$ cat config.mk
export PLATFORM = asap7
export DESIGN_NAME = multicycle_control_flat
export DESIGN_NICKNAME = d
export VERILOG_FILES = /design/src/rtl/multicycle_control_pkg.sv /design/src/rtl/multicycle_control_if.sv /design/src/rtl/multicycle_control_opcode_classifier.sv /design/src/rtl/multicycle_control.sv /design/src/flat_wrapper.sv
export SDC_FILE = /design/constraint.sdc
export NUM_CORES = 1
export LEC_CHECK = 0
export BUFFER_PORTS_ARGS = -buffer_cell BUFx2_ASAP7_75t_R
export CORE_UTILIZATION = 50
export CORNER = BC
export DETAILED_ROUTE_END_ITERATION = 10
export HOLD_SLACK_MARGIN = 5.0
export PLACE_DENSITY_LB_ADDON = 0.15
export SYNTH_ARGS = -nofsm -noshare
export SYNTH_HDL_FRONTEND = slang
export SYNTH_SLANG_ARGS = --single-unit
export TNS_END_PERCENT = 20
$ cat constraint.sdc
# times in ps, capacitances in fF
create_clock -name clk -period 250 [get_ports clk]
set_clock_uncertainty 10 [all_clocks]
set_input_delay 50 -clock clk [delete_from_list [all_inputs] [get_ports clk]]
set_output_delay 50 -clock clk [all_outputs]
set_load 3 [all_outputs]
$ cat src/rtl/multicycle_control_pkg.sv
// rtl/multicycle_control_pkg.sv - state, class, alu_op and opcode constants for the LEGv8 multi-cycle sequencer
package multicycle_control_pkg;

  typedef enum logic [2:0] {
    ST_IDLE      = 3'd0,
    ST_FETCH     = 3'd1,
    ST_DECODE    = 3'd2,
    ST_EXECUTE   = 3'd3,
    ST_MEM       = 3'd4,
    ST_WRITEBACK = 3'd5
  } state_e;

  typedef enum logic [2:0] {
    CLS_R       = 3'd0,
    CLS_I       = 3'd1,
    CLS_LOAD    = 3'd2,
    CLS_STORE   = 3'd3,
    CLS_CBZ     = 3'd4,
    CLS_CBNZ    = 3'd5,
    CLS_B       = 3'd6,
    CLS_ILLEGAL = 3'd7
  } cls_e;

  localparam logic [1:0] ALU_ADD   = 2'b00;
  localparam logic [1:0] ALU_PASS  = 2'b01;
  localparam logic [1:0] ALU_FUNCT = 2'b10;

  localparam logic [10:0] OP_ADD    = 11'b10001011000;
  localparam logic [10:0] OP_SUB    = 11'b11001011000;
  localparam logic [10:0] OP_AND    = 11'b10001010000;
  localparam logic [10:0] OP_ORR    = 11'b10101010000;
  localparam logic [10:0] OP_LDUR   = 11'b11111000010;
  localparam logic [10:0] OP_LDURB  = 11'b00111000010;
  localparam logic [10:0] OP_LDURH  = 11'b01111000010;
  localparam logic [10:0] OP_LDURSW = 11'b10111000100;
  localparam logic [10:0] OP_STUR   = 11'b11111000000;
  localparam logic [10:0] OP_STURB  = 11'b00111000000;
  localparam logic [10:0] OP_STURH  = 11'b01111000000;
  localparam logic [10:0] OP_STURW  = 11'b10111000000;

endpackage

$ cat src/rtl/multicycle_control_if.sv
// rtl/multicycle_control_if.sv - instruction/data memory request and ready handshake
interface multicycle_control_if;
  logic imem_req;
  logic imem_ready;
  logic dmem_read;
  logic dmem_write;
  logic dmem_ready;

  modport master (
    output imem_req,
    output dmem_read,
    output dmem_write,
    input  imem_ready,
    input  dmem_ready
  );

  modport slave (
    input  imem_req,
    input  dmem_read,
    input  dmem_write,
    output imem_ready,
    output dmem_ready
  );
endinterface

$ cat src/rtl/multicycle_control_opcode_classifier.sv
// rtl/multicycle_control_opcode_classifier.sv - maps IR[31:21] to the instruction class
module opcode_classifier
  import multicycle_control_pkg::*;
(
  input  logic [10:0] opcode,
  output cls_e        cls
);

  // I-format uses a 10-bit opcode, CB 8-bit and B 6-bit, so the low bits are don't-care.
  always_comb begin
    cls = CLS_ILLEGAL;
    casez (opcode)
      OP_ADD, OP_SUB, OP_AND, OP_ORR:           cls = CLS_R;
      11'b1001000100?, 11'b1001001000?,
      11'b1101001000?, 11'b1011001000?,
      11'b1101000100?:                          cls = CLS_I;
      OP_LDUR, OP_LDURB, OP_LDURH, OP_LDURSW:   cls = CLS_LOAD;
      OP_STUR, OP_STURB, OP_STURH, OP_STURW:    cls = CLS_STORE;
      11'b10110100???:                          cls = CLS_CBZ;
      11'b10110101???:                          cls = CLS_CBNZ;
      11'b000101?????:                          cls = CLS_B;
      default:                                  cls = CLS_ILLEGAL;
    endcase
  end

endmodule

$ cat src/rtl/multicycle_control.sv
// rtl/multicycle_control.sv - LEGv8 multi-cycle control FSM with memory watchdog and retire counter
module multicycle_control
  import multicycle_control_pkg::*;
#(
  parameter int WAIT_LIMIT = 16,
  parameter int COUNT_W    = 32
) (
  input  logic                 clk,
  input  logic                 reset,
  input  logic                 start,
  input  logic [10:0]          opcode,
  input  logic                 zero,
  multicycle_control_if.master mem,
  output logic                 ir_write,
  output logic                 pc_write,
  output logic                 pc_src,
  output logic                 mem_to_reg,
  output logic                 reg_write,
  output logic                 readreg2_control,
  output logic                 alu_src,
  output logic [1:0]           alu_op,
  output logic [2:0]           state_out,
  output logic                 instr_done,
  output logic                 illegal,
  output logic                 bus_error,
  output logic [COUNT_W-1:0]   instr_count
);

  localparam int WAIT_W = (WAIT_LIMIT < 2) ? 1 : $clog2(WAIT_LIMIT);
  localparam logic [WAIT_W-1:0] WAIT_LAST = WAIT_W'((WAIT_LIMIT == 0) ? 0 : WAIT_LIMIT - 1);

  state_e            state;
  cls_e              cls;
  cls_e              dec_cls;
  logic [WAIT_W-1:0] wait_cnt;
  logic              mem_wait;
  logic              wd_expire;
  logic              imem_req;
  logic              dmem_read;
  logic              dmem_write;

  opcode_classifier u_classifier (
    .opcode (opcode),
    .cls    (dec_cls)
  );

  assign mem_wait  = ((state == ST_FETCH) && !mem.imem_ready) ||
                     ((state == ST_MEM)   && !mem.dmem_ready);
  // Expiry only fires while ready is low, so ready on the last allowed cycle proceeds.
  assign wd_expire = (WAIT_LIMIT != 0) && mem_wait && (wait_cnt == WAIT_LAST);

  always_ff @(posedge clk) begin
    if (reset) begin
      state       <= ST_IDLE;
      cls         <= CLS_ILLEGAL;
      wait_cnt    <= '0;
      illegal     <= 1'b0;
      bus_error   <= 1'b0;
      instr_count <= '0;
    end else begin
      if (instr_done)
        instr_count <= instr_count + COUNT_W'(1);

      if (mem_wait && !wd_expire && (WAIT_LIMIT != 0))
        wait_cnt <= wait_cnt + WAIT_W'(1);
      else
        wait_cnt <= '0;

      case (state)
        ST_IDLE: begin
          if (start)
            state <= ST_FETCH;
        end
        ST_FETCH: begin
          if (mem.imem_ready) begin
            state <= ST_DECODE;
          end else if (wd_expire) begin
            bus_error <= 1'b1;
            state     <= ST_IDLE;
          end
        end
        ST_DECODE: begin
          cls <= dec_cls;
          if (dec_cls == CLS_ILLEGAL) begin
            illegal <= 1'b1;
            state   <= ST_FETCH;
          end else begin
            state <= ST_EXECUTE;
          end
        end
        ST_EXECUTE: begin
          case (cls)
            CLS_R, CLS_I:        state <= ST_WRITEBACK;
            CLS_LOAD, CLS_STORE: state <= ST_MEM;
            default:             state <= ST_FETCH;
          endcase
        end
        ST_MEM: begin
          if (mem.dmem_ready) begin
            state <= (cls == CLS_LOAD) ? ST_WRITEBACK : ST_FETCH;
          end else if (wd_expire) begin
            bus_error <= 1'b1;
            state     <= ST_IDLE;
          end
        end
        ST_WRITEBACK: state <= ST_FETCH;
        default:      state <= ST_IDLE;
      endcase
    end
  end

  // Strobes are forced low while reset is high so an abandoned instruction never commits.
  always_comb begin
    imem_req         = 1'b0;
    ir_write         = 1'b0;
    pc_write         = 1'b0;
    pc_src           = 1'b0;
    dmem_read        = 1'b0;
    dmem_write       = 1'b0;
    mem_to_reg       = 1'b0;
    reg_write        = 1'b0;
    readreg2_control = 1'b0;
    alu_src          = 1'b0;
    alu_op           = ALU_ADD;
    instr_done       = 1'b0;
    if (!reset) begin
      case (state)
        ST_FETCH: begin
          imem_req = 1'b1;
          ir_write = mem.imem_ready;
        end
        ST_DECODE: begin
          pc_write = (dec_cls == CLS_ILLEGAL);
        end
        ST_EXECUTE: begin
          case (cls)
            CLS_R: alu_op = ALU_FUNCT;
            CLS_I: begin
              alu_src = 1'b1;
              alu_op  = ALU_FUNCT;
            end
            CLS_LOAD: alu_src = 1'b1;
            CLS_STORE: begin
              alu_src          = 1'b1;
              readreg2_control = 1'b1;
            end
            CLS_CBZ, CLS_CBNZ: begin
              alu_op           = ALU_PASS;
              readreg2_control = 1'b1;
              pc_write         = 1'b1;
              instr_done       = 1'b1;
              pc_src           = (cls == CLS_CBZ) ? zero : !zero;
            end
            CLS_B: begin
              alu_op     = ALU_PASS;
              pc_write   = 1'b1;
              instr_done = 1'b1;
              pc_src     = 1'b1;
            end
            default: ;
          endcase
        end
        ST_MEM: begin
          dmem_read  = (cls == CLS_LOAD);
          dmem_write = (cls == CLS_STORE);
          if ((cls == CLS_STORE) && mem.dmem_ready) begin
            pc_write   = 1'b1;
            instr_done = 1'b1;
          end
        end
        ST_WRITEBACK: begin
          reg_write  = 1'b1;
          mem_to_reg = (cls == CLS_LOAD);
          pc_write   = 1'b1;
          instr_done = 1'b1;
        end
        default: ;
      endcase
    end
  end

  assign mem.imem_req   = imem_req;
  assign mem.dmem_read  = dmem_read;
  assign mem.dmem_write = dmem_write;
  assign state_out      = state;

endmodule

$ cat src/flat_wrapper.sv
// flat-port wrapper written by rule: the top's interface ports become plain ports
module multicycle_control_flat import multicycle_control_pkg::*;
#(
  parameter int WAIT_LIMIT = 16,
  parameter int COUNT_W    = 32
)
  (clk, reset, start, opcode, zero, ir_write, pc_write, pc_src, mem_to_reg, reg_write, readreg2_control, alu_src, alu_op, state_out, instr_done, illegal, bus_error, instr_count, mem_imem_req, mem_dmem_read, mem_dmem_write, mem_imem_ready, mem_dmem_ready);
  multicycle_control_if mem_i ();
  input  logic clk;
  input  logic reset;
  input  logic start;
  input  logic [10:0] opcode;
  input  logic zero;
  output logic ir_write;
  output logic pc_write;
  output logic pc_src;
  output logic mem_to_reg;
  output logic reg_write;
  output logic readreg2_control;
  output logic alu_src;
  output logic [1:0] alu_op;
  output logic [2:0] state_out;
  output logic instr_done;
  output logic illegal;
  output logic bus_error;
  output logic [COUNT_W-1:0] instr_count;
  output wire logic [$bits(mem_i.imem_req)-1:0] mem_imem_req;
  output wire logic [$bits(mem_i.dmem_read)-1:0] mem_dmem_read;
  output wire logic [$bits(mem_i.dmem_write)-1:0] mem_dmem_write;
  input wire logic [$bits(mem_i.imem_ready)-1:0] mem_imem_ready;
  input wire logic [$bits(mem_i.dmem_ready)-1:0] mem_dmem_ready;
  assign mem_imem_req = mem_i.imem_req;
  assign mem_dmem_read = mem_i.dmem_read;
  assign mem_dmem_write = mem_i.dmem_write;
  assign mem_i.imem_ready = mem_imem_ready;
  assign mem_i.dmem_ready = mem_dmem_ready;
  multicycle_control #(.WAIT_LIMIT(WAIT_LIMIT), .COUNT_W(COUNT_W)) u_core (.clk(clk), .reset(reset), .start(start), .opcode(opcode), .zero(zero), .mem(mem_i), .ir_write(ir_write), .pc_write(pc_write), .pc_src(pc_src), .mem_to_reg(mem_to_reg), .reg_write(reg_write), .readreg2_control(readreg2_control), .alu_src(alu_src), .alu_op(alu_op), .state_out(state_out), .instr_done(instr_done), .illegal(illegal), .bus_error(bus_error), .instr_count(instr_count));
endmodule
Word-level counts from Yosys, hierarchy flattened
Index checks and enable logic that the tools add are counted.
{ "totals": {"latchBits": 0, "regBits": 44, "mem_bits_rw": 0, "wordCells": 115, "romBits": 0, "memories": 0} }
{ "op_classes": {"multipliers": 0, "n_mux": 44, "n_eq_ne": 36, "reduce_logical": 26, "n_bitwise": 1, "shifts": 0, "div_mod_pow": 0, "order_cmp": 0, "add_sub_neg": 2} }
{ "op_table": {"columns": ["cell", "count"], "rows": [
  ["$eq 11x11->1 const B", 8],
  ["$eq 10x10->1 const B", 5],
  ["$add 32x1->32 const B", 1],
  ["$mux 1", 28],
  ["$eq 11x10->1 const B", 2],
  ["$eq 11x9->1 const B", 2],
  ["$pmux 3 s7", 1],
  ["$eq 3x3->1 const B", 6],
  ["$pmux 3 s6", 1],
  ["$eq 8x8->1 const B", 2],
  ["$mux 3", 5],
  ["$eq 3x2->1 const B", 4],
  ["$reduce_or 4->1", 3],
  ["$reduce_or 3->1", 3],
  ["$reduce_or 2->1", 4],
  ["$eq 3x1->1 const B", 2],
  ["$eq 6x3->1 const B", 1],
  ["$logic_not 3->1", 2],
  ["$mux 2", 3],
  ["$ne 2x2->1 const B", 3],
  ["$pmux 3 s2", 1],
  ["$logic_and 1x1->1", 5],
  ["$reduce_or 5->1", 1],
  ["$add 4x1->4 const B", 1],
  ["other kinds (11)", 15]
]} }

Longest topological paths before layout
Gate-level depths: netlist (run 1).
{ "logic_depth": {"word_depth": 8, "mapped_depth": 9, "depth_no_buf": 6} }

Hierarchy
Synthesis (run 1) repeated with hierarchy kept, for this count alone.
{ "unflattened": {"hier_cells": 368, "hier_area_um2": 42.442} }
{ "modules_own_cells": {"columns": ["mod", "area_each_um2", "instances", "cells_each"], "rows": [
  ["multicycle_control", 38.637, 1, 328],
  ["opcode_classifier", 3.805, 1, 40]
]} }

Least setup slack after synthesis (run 1)
No wires, ideal clock.
{ "synth_timing": {"path_type": "register to output", "startpoint": "register u_core.state[1] (netlist: u_core.state_out[1])", "endpoint": "output pc_write", "arrival_ps": 193.4, "t_required_ps": 190.0, "path_stages_with_launch": 8, "path_buffers": 1, "setup_slack_ps": -3.4, "cell_sequence": "DFFHQNx1 -> NAND2x1 -> OR3x1 -> OA21x2 -> BUFx4f -> AO21x1 -> INVx1 -> AO21x1"} }
{ "synth_between": {"elab_chain_cells": 3, "word_cells_on_any_way": 6, "cone_classes": "eq/ne (4); mux (2)"} }
{ "synth_rtl": {"columns": ["item", "line", "rtl"], "rows": [
  ["from (decl)", "multicycle_control.sv:32", "state_e state;"],
  ["from (signal assigned)", "multicycle_control.sv:100", "state <= (cls == CLS_LOAD) ? ST_WRITEBACK : ST_FETCH;"],
  ["$eq 3x3->1 or $eq 3x2->1 (tied branches)", "multicycle_control.sv:127", "case (state)"],
  ["$pmux 1 s4 (*)", "multicycle_control.sv:127", null],
  ["$mux 1 (*)", "multicycle_control.sv:126", "if (!reset) begin"],
  ["to (decl)", "flat_wrapper.sv:15", "output logic pc_write;"]
]} }
Mark *: on every way between the ends. The rest lies on a longest branch, timed or not.

Final worst setup path (run 1)
{ "layout_timing": {"startpoint": "register u_core.state[2] (netlist: u_core.state_out[2])", "endpoint": "output pc_write"} }
Same word-level chain as after synthesis.

==> results of run 1 <==
## worst max-delay path, stage by stage (launching register included)
cell	delay, ps
DFFHQNx2	56
INVx2	10
OR5x1	28
OA21x2	15
AO21x1	20
INVx2	8
AO21x1	12
BUFx3	14
## sequential cells by signal, summed over array words and instances (netlist names)
signal / count
u_core.instr_count: 32
u_core.state_out: 3
u_core.wait_cnt: 4
u_core.bus_error: 1
u_core.cls: 3
u_core.illegal: 1
## cell families after synthesis
kind of cell	synth area share
AOI/OAI and AO/OA	0.210
buffers and inverters	0.101
and+or+nand+nor	0.334
DFF	0.323
xor gates and xnor gates	0.0323
## cell type report
class,count,area share
Timing Repair Buffer,107,0.174
Inverter,59,0.0532
Multi-Input combinational cell,217,0.458
Tap cell,64,0.0374
Sequential cell,44,0.258
Clock buffer,8,0.0190
## what timing repair did
action                     CTS  global route
gates resized for setup      8             5
setup endpoints to repair    9             9
setup buffers                4             0
hold endpoints to repair     0             0
pin swaps                    4             4
## routing by layer
| layer | vias up | global-route usage |
|---|---|---|
| M2 | 1703 | 0.182 |
| M1 | 1359 | - |
| M4 | 40 | 0.0277 |
| M6 | 0 | 0 |
| M7 | - | 0 |
| M5 | 0 | 0.0260 |
| M3 | 157 | 0.168 |
## layout by cell type (no fill, tap or decap), types with 3 or more instances in the layout
master,instances
OR3x1,20
AND3x1,19
OR5x1,7
INVx2,3
NAND2x1,7
OA211x2,4
OR2x2,7
BUFx6f,3
AOI211x1,4
DFFHQNx1,41
AND2x2,14
OAI21x1,14
OA21x2,17
AO21x1,16
XNOR2x2,7
BUFx2,65
AOI21x1,8
OR3x4,5
NOR2x1,21
DFFHQNx2,3
BUFx3,44
INVx1,55
AND5x1,6
OR2x4,3
AND4x1,5
OR4x1,18
## power breakdown
| group | internal (mW) | switching, mW |
|---|---|---|
| combinational | 0.0224 | 0.0256 |
| clock | 0.0911 | 0.0894 |
| sequential | 0.266 | 0.00182 |
| total | 0.379 | 0.117 |
## stage by stage
stage	setup slack (ps)	TNS [ps]
2_1_floorplan	2.55	0
3_3_place_gp	-3.36	-3.36
3_5_place_dp	-5.01	-5.01
4_1_cts	-13.7	-72.1
5_1_grt	-22.9	-126
6_report	-15.2	-72.0
## final timing paths
| kind | slack, ps | cells after the start | to |
|---|---|---|---|
| setup / recovery | -15 | 7 | pc_write |
| hold / removal | 26 | 3 | u_core.instr_count[8]$_SDFFE_PP0P_ |
| setup reg to reg | 13 | 8 | u_core.instr_count[16]$_SDFFE_PP0P_ |
| hold reg to reg | 31 | 1 | u_core.instr_count[2]$_SDFFE_PP0P_ |
==> impl_metrics.yaml, run 1 <==
pwr:
  ir_drop_uv: 2890
  power.leakage_nw: 35.0
  p_total_uw: 496
  pwr_density_cell_mw_per_mm2: 9950
timing:
  hold_viol_final: 0
  layout_min_cycle_time_ps: 265
  fin_crit_sh: 1.06
  worst_slack_ps: -15.2
  clock.fmax_mhz: 3770
  slew-limit-headroom: 0.818
  maxSlewViolCount: 0
  hold-worst-slack_ps: 26.4
  worst_pin_slew_ps: 58.3
  finalSetupViolations: 8
  rsz0062_at_grt: "yes"
critical_path:
  startpoint: "u_core.state_out[2]$_SDFFE_PP0P_"
  start_kind: "flip-flop"
  end_kind: "output port"
  r2r_start: "u_core.state_out[2]$_SDFFE_PP0P_"
  required_ps: 190
  path_class: "reg -> out"
  crit_fanout: 7
  cp.arrival_ps: 205
finish:
  multi_input_area_um2: 22.8
  utilization: 0.651
  final_cell_count_no_fill: 499
  drive_gt1_frac: 0.432
  diodes: 0
  syn2layout_area_growth_pct: 25.6
  nets: 451
  nFillCells: 438
  regArea_um2: 12.9
  finish.instance_area_um2: 49.8
logic_synthesis:
  synthesis.area_um2: 39.7
  yosys.area.top_type: "DFFHQNx1"
  ys_seq_area_frac: 0.323
  synth_common_cells: "57 x INVx1, 44 x DFFHQNx1, 21 x NOR2x1"
  yosysMostFrequentCell: "INVx1"
  synth_nets: 351
  synthDominantCellAreaShare: 0.323
  syn_inst: 334
  synth-warning-count: 1
  synth_cell_types: 38
  async_reset_ff_frac: 0
  ys_seq_elements: 44
  ys.flop_type: "DFFHQNx1"
  synthTopCellsByArea: "DFFHQNx1 32%, INVx1 6.3%, NOR2x1 4.6%"
  syn_area_per_cell_um2: 0.119
die:
  rows: 32
  dieArea_um2: 119
  die_y_um: 10.9
  initial_core_util: 0.519
  io_pins: 67
  coreArea_um2: 76.5
  die_w_um: 10.9
detailed_routing:
  vias_per_cell: 6.53
  wl_m4_um: 55
  m3_length_um: 380
  wl_um: 785
  routed.top_layer: "M5"
  wl_m2_um: 321
  route.vias.total: 3259
  drc: 0
  first_iter_violations: 92
  routedWlPerCell_um: 1.57
  drtPass1Iterations: 2
  ant_nets: 0
placed_design:
  placed_cells: 487
  gp_congestion: 0.547
  dpl-instance-area_um2: 48.2
  portBuffers: 66
  hpwl_um: 624
clock_tree:
  cts-htree-levels: 2
  cts_tree: "built"
  cts_made_buffers: 5
  hold_buffers: 0
  cts_sinks: 44
  clockBufferDepth: 2
  clock_latency_ps: 41
  clkTransAtPathRegs_ps: 31
  cts_root_buffer: "BUFx2"
run:
  cap_violations: 0
global_route:
  grt_pass1_wl_um: 1360
  grt-ovfl-total: 0
  grt_pass1_vias: 3177
  grt_max_degree: 17
  track_usage: 0.0832
min_path:
  min_from: "reset"
  hp-class: "in -> reg"
outcome:
  outcome: "finished with violations"
  violations: "negative setup slack"
Power figures use the tool's default switching activity.
==> inputs of run 2 (changes only) <==
ABC_CLOCK_PERIOD_IN_PS = 250   (was not set)
PLACE_DENSITY_LB_ADDON = 0.08   (was 0.15)
==> impl_metrics.yaml, run 2 (synthesis gave the netlist of run 1 again) <==
critical_path:
  crit_slowest_cell: "DFFHQNx2"
  start_kind: "flip-flop"
  required_ps: 190
  path_class: "reg -> out"
  cp.arrival_ps: 200
  path_cells: "INVx2 > OR5x1 > OA21x2 > AO21x1 > INVx2 > AO21x1 > BUFx3"
  slowest_delay_ps: 51
  crit_fanout: 4
  end_kind: "output port"
min_path:
  hp-class: "in -> reg"
global_route:
  track_usage: 0.0837
  grt-ovfl-total: 0
  grt_max_degree: 26
  grt_pass1_wl_um: 1350
  grt_pass1_vias: 3037
placed_design:
  portBuffers: 66
  dpl-instance-area_um2: 47.9
  pre_cts_slack_ps: -5.51
  hpwl_um: 613
  gp_congestion: 0.537
outcome:
  violations: "negative setup slack"
  outcome: "finished with violations"
clock_tree:
  cts-htree-levels: 2
  cts_made_buffers: 5
  clkTransAtPathRegs_ps: 27
  cts_root_buffer: "BUFx2"
  cts_tree: "built"
  cts_sinks: 44
  hold_buffers: 0
  clock_latency_ps: 40
  clockBufferDepth: 2
finish:
  nets: 454
  finish.instance_area_um2: 50.2
  drive_gt1_frac: 0.439
  diodes: 0
  layout_common_cells: "65 x BUFx2, 55 x INVx1, 45 x BUFx3"
  syn2layout_area_growth_pct: 26.4
  layout_commonest_cell: "BUFx2"
  largest_register: "u_core.instr_count"
  top_regs: "u_core.instr_count x32, u_core.wait_cnt x4"
  largest_register_ffs: 32
  utilization: 0.656
die:
  dieArea_um2: 119
  die_w_um: 10.9
  initial_core_util: 0.519
  die_y_um: 10.9
  io_pins: 67
  coreArea_um2: 76.5
  rows: 32
pwr:
  ir_drop_uv: 3200
  pwr_density_cell_mw_per_mm2: 9120
  p_total_uw: 458
  power.leakage_nw: 36.1
detailed_routing:
  drc: 0
  route.vias.total: 3254
  drtPass1Iterations: 4
  first_iter_violations: 88
  ant_nets: 0
  wl_um: 795
  m3_length_um: 378
  vias_per_cell: 6.50
  wl_m2_um: 326
  wl_m4_um: 61
  routedWlPerCell_um: 1.59
timing:
  fin_crit_sh: 1.04
  maxSlewViolCount: 0
  hold-worst-slack_ps: 27.6
  rsz0062_at_grt: "yes"
  layout_min_cycle_time_ps: 260
  finalSetupViolations: 5
  hold_viol_final: 0
  worst_slack_ps: -9.74
  slew-limit-headroom: 0.824
  worst_pin_slew_ps: 56.3
  clock.fmax_mhz: 3850
run:
  cap_violations: 0
[run 2: area by class of cell]
type / instances / area [um^2]
clock buffer: 7 / 0.671
tap: 64 / 1.87
sequential: 44 / 12.9
fill: 450 / 26.3
inverter: 59 / 2.65
timing repair buffer: 110 / 9.23
multi-input combinational: 217 / 22.8
[run 2: power breakdown]
group / total (mW) / internal [mW] / leakage (nW) / switching [mW]
Sequential: 0.267 / 0.266 / 7.30 / 0.00181
Combinational: 0.0463 / 0.0209 / 28.3 / 0.0254
Clock: 0.144 / 0.0594 / 0.489 / 0.0847
[run 2: timing repair]
item	4_1_cts	5_1_grt
cloned	0	0
setup buffers	9	3
setup endpoints to repair	8	10
pin swaps	9	6
hold endpoints to repair	0	0
resized for setup	13	8
[run 2: worst max-delay path: cells and delay by family, from the launching register on]
kind | cells | cell delay, ps
compound gates | 3 | 46
simple gates | 1 | 32
buf+inv | 3 | 31
flops | 1 | 51
[run 2: metal layers]
metal | global-route usage | part of all wire
M2 | 0.192 | 0.41
M3 | 0.158 | 0.48
M4 | 0.0304 | 0.077
M5 | 0.0278 | 0.035
M6 | 0 | 0
M7 | 0 | 0
[run 2: metrics by stage]
step           cells  TNS [ps]
5_1_grt          501     -65.5
3_5_place_dp     482     -5.51
2_1_floorplan    334         0
4_1_cts          498     -31.2
6_report         501     -13.9
3_3_place_gp     482     -4.42
[run 2: path summary, 6_finish.rpt]
path / startpoint / to / slack [ps] / cells after the start
setup / recovery: u_core.state_out[2]$_SDFFE_PP0P_ / pc_write / -10 / 7
hold / removal: mem_imem_ready / u_core.state_out[1]$_SDFFE_PP0P_ / 28 / 4
setup reg to reg: u_core.state_out[2]$_SDFFE_PP0P_ / u_core.instr_count[25]$_SDFFE_PP0P_ / 6 / 9
hold reg to reg: u_core.instr_count[2]$_SDFFE_PP0P_ / u_core.instr_count[2]$_SDFFE_PP0P_ / 31 / 1
==> inputs of run 3 (changes only) <==
CORE_UTILIZATION = 30   (was 50)
SKIP_CTS_REPAIR_TIMING = 1   (was not set)
==> impl_metrics.yaml, run 3 (synthesis gave the netlist of run 1 again) <==
global_route:
  grt_pass1_vias: 3143
  grt-ovfl-total: 0
  grt_pass1_wl_um: 1450
  grt_max_degree: 20
  track_usage: 0.0620
placed_design:
  hpwl_um: 696
  pre_cts_slack_ps: -4.82
  gp_congestion: 0.526
  portBuffers: 66
die:
  die_w_um: 13.5
  io_pins: 67
  rows: 42
  initial_core_util: 0.306
  dieArea_um2: 182
  die_y_um: 13.5
  coreArea_um2: 130
critical_path:
  reg2reg_slack_ps: 4
  cp.arrival_ps: 203
  start_kind: "flip-flop"
  crit_fanout: 5
  required_ps: 190
  r2r_start: "u_core.state_out[0]$_SDFFE_PP0P_"
  end_kind: "output port"
  reg2reg_to: "u_core.instr_count[16]$_SDFFE_PP0P_"
  worstRegToRegCells: 9
  path_class: "reg -> out"
finish:
  syn2layout_area_growth_pct: 28.5
  largest_register_ffs: 32
  layout_commonest_cell: "BUFx2"
  nets: 460
  drive_gt1_frac: 0.449
  layout_common_cells: "62 x BUFx2, 55 x INVx1, 54 x BUFx3"
  top_regs: "u_core.instr_count x32, u_core.wait_cnt x4"
  nFillCells: 716
  regArea_um2: 12.9
  largest_register: "u_core.instr_count"
  diodes: 0
  multi_input_area_um2: 22.9
clock_tree:
  clock_latency_ps: 43
  cts_root_buffer: "BUFx4"
  cts_tree: "built"
  clockBufferDepth: 2
  cts-htree-levels: 2
  clkTransAtPathRegs_ps: 18
  cts_sinks: 44
  cts_made_buffers: 5
pwr:
  p_int_uw: 368
  ir_drop_uv: 2440
  pwr_density_cell_mw_per_mm2: 9430
  pwr-share-comb: 0.100
  seq_power_share: 0.557
  p_total_uw: 481
  pwr-share-clk: 0.343
  sw_frac_of_total: 0.234
  power.leakage_nw: 36.0
  p_switching_uw: 112
detailed_routing:
  ant_nets: 0
  route.vias.total: 3268
  routedWlPerCell_um: 1.69
  wl_um: 892
  drc: 0
  drtPass1Iterations: 4
  first_iter_violations: 61
  vias_per_cell: 6.20
timing:
  layout_min_cycle_time_ps: 263
  slew-limit-headroom: 0.798
  maxSlewViolCount: 0
  fin_tns_setup_ps: -43.0
  clock.fmax_mhz: 3800
  fin_crit_sh: 1.05
  finalSetupViolations: 6
  worst_pin_slew_ps: 64.6
  worst_slack_ps: -12.9
  hold_viol_final: 0
  rsz0062_at_grt: "yes"
run:
  cap_violations: 0
outcome:
  outcome: "finished with violations"
  violations: "negative setup slack"
min_path:
  hold_depth: 4
  min_from: "mem_imem_ready"
  min_to: "u_core.state_out[1]$_SDFFE_PP0P_"
  hp-class: "in -> reg"
==> run 3: area by class of cell <==
type                    count  area share
flip-flops and latches     44       0.253
multi-input cells         217       0.449
repair buffers            116       0.182
clock buffers               7      0.0160
well taps                  84      0.0480
inverters                  59      0.0517
==> run 3: worst max path at each step <==
stage / cells after the start / slack [ps] / to / start
final: 7 / -13 / pc_write / u_core.state_out[0]$_SDFFE_PP0P_
after global routing: 7 / -20 / pc_write / u_core.state_out[1]$_SDFFE_PP0P_
after global placement: 8 / -5 / pc_write / opcode[4]
after CTS: 7 / -32 / pc_write / u_core.cls[2]$_SDFFE_PP1P_
after detailed placement: 8 / -5 / pc_write / opcode[4]
after floorplan: 6 / 3 / u_core.instr_count[31]$_SDFFE_PP0P_ / u_core.instr_count[10]$_SDFFE_PP0P_
==> run 3: power groups by stage <==
stage	registers, mW	logic [mW]	clock network (mW)
after floorplan	0.277	0.0304	0
after CTS	0.268	0.0466	0.172
after global placement	0.278	0.0467	0
final	0.268	0.0482	0.165
after global routing	0.267	0.0506	0.180
after detailed placement	0.278	0.0466	0
==> run 3: worst max-delay path: stages, from the launching register on <==
cell and delay (ps):
DFFHQNx1 50, NAND2x1 12, OR3x1 25, OA21x2 19
AO21x2 20, INVx2 7, AO21x1 11, BUFx3 15
==> run 3: metrics by stage <==
step / std cells / area, um^2 / hold slack [ps] / util
2_1_floorplan: 334 / 39.7 / 27.6 / -
3_3_place_gp: 510 / 49.1 / 30.3 / 0.378
3_5_place_dp: 510 / 49.1 / 29.5 / 0.378
4_1_cts: 517 / 49.9 / 27.1 / 0.384
5_1_grt: 527 / 51.0 / 27.2 / 0.393
6_report: 527 / 51.0 / 27.8 / 0.393
==> run 3: layer usage <==
layer | vias to the layer above | global-route usage | routed length, um
M1 | 1376 | - | -
M2 | 1723 | 0.139 | 382
M3 | 132 | 0.117 | 407
M4 | 37 | 0.0261 | 69
M5 | 0 | 0.0212 | 33
M6 | 0 | 0 | 0
M7 | - | 0 | 0
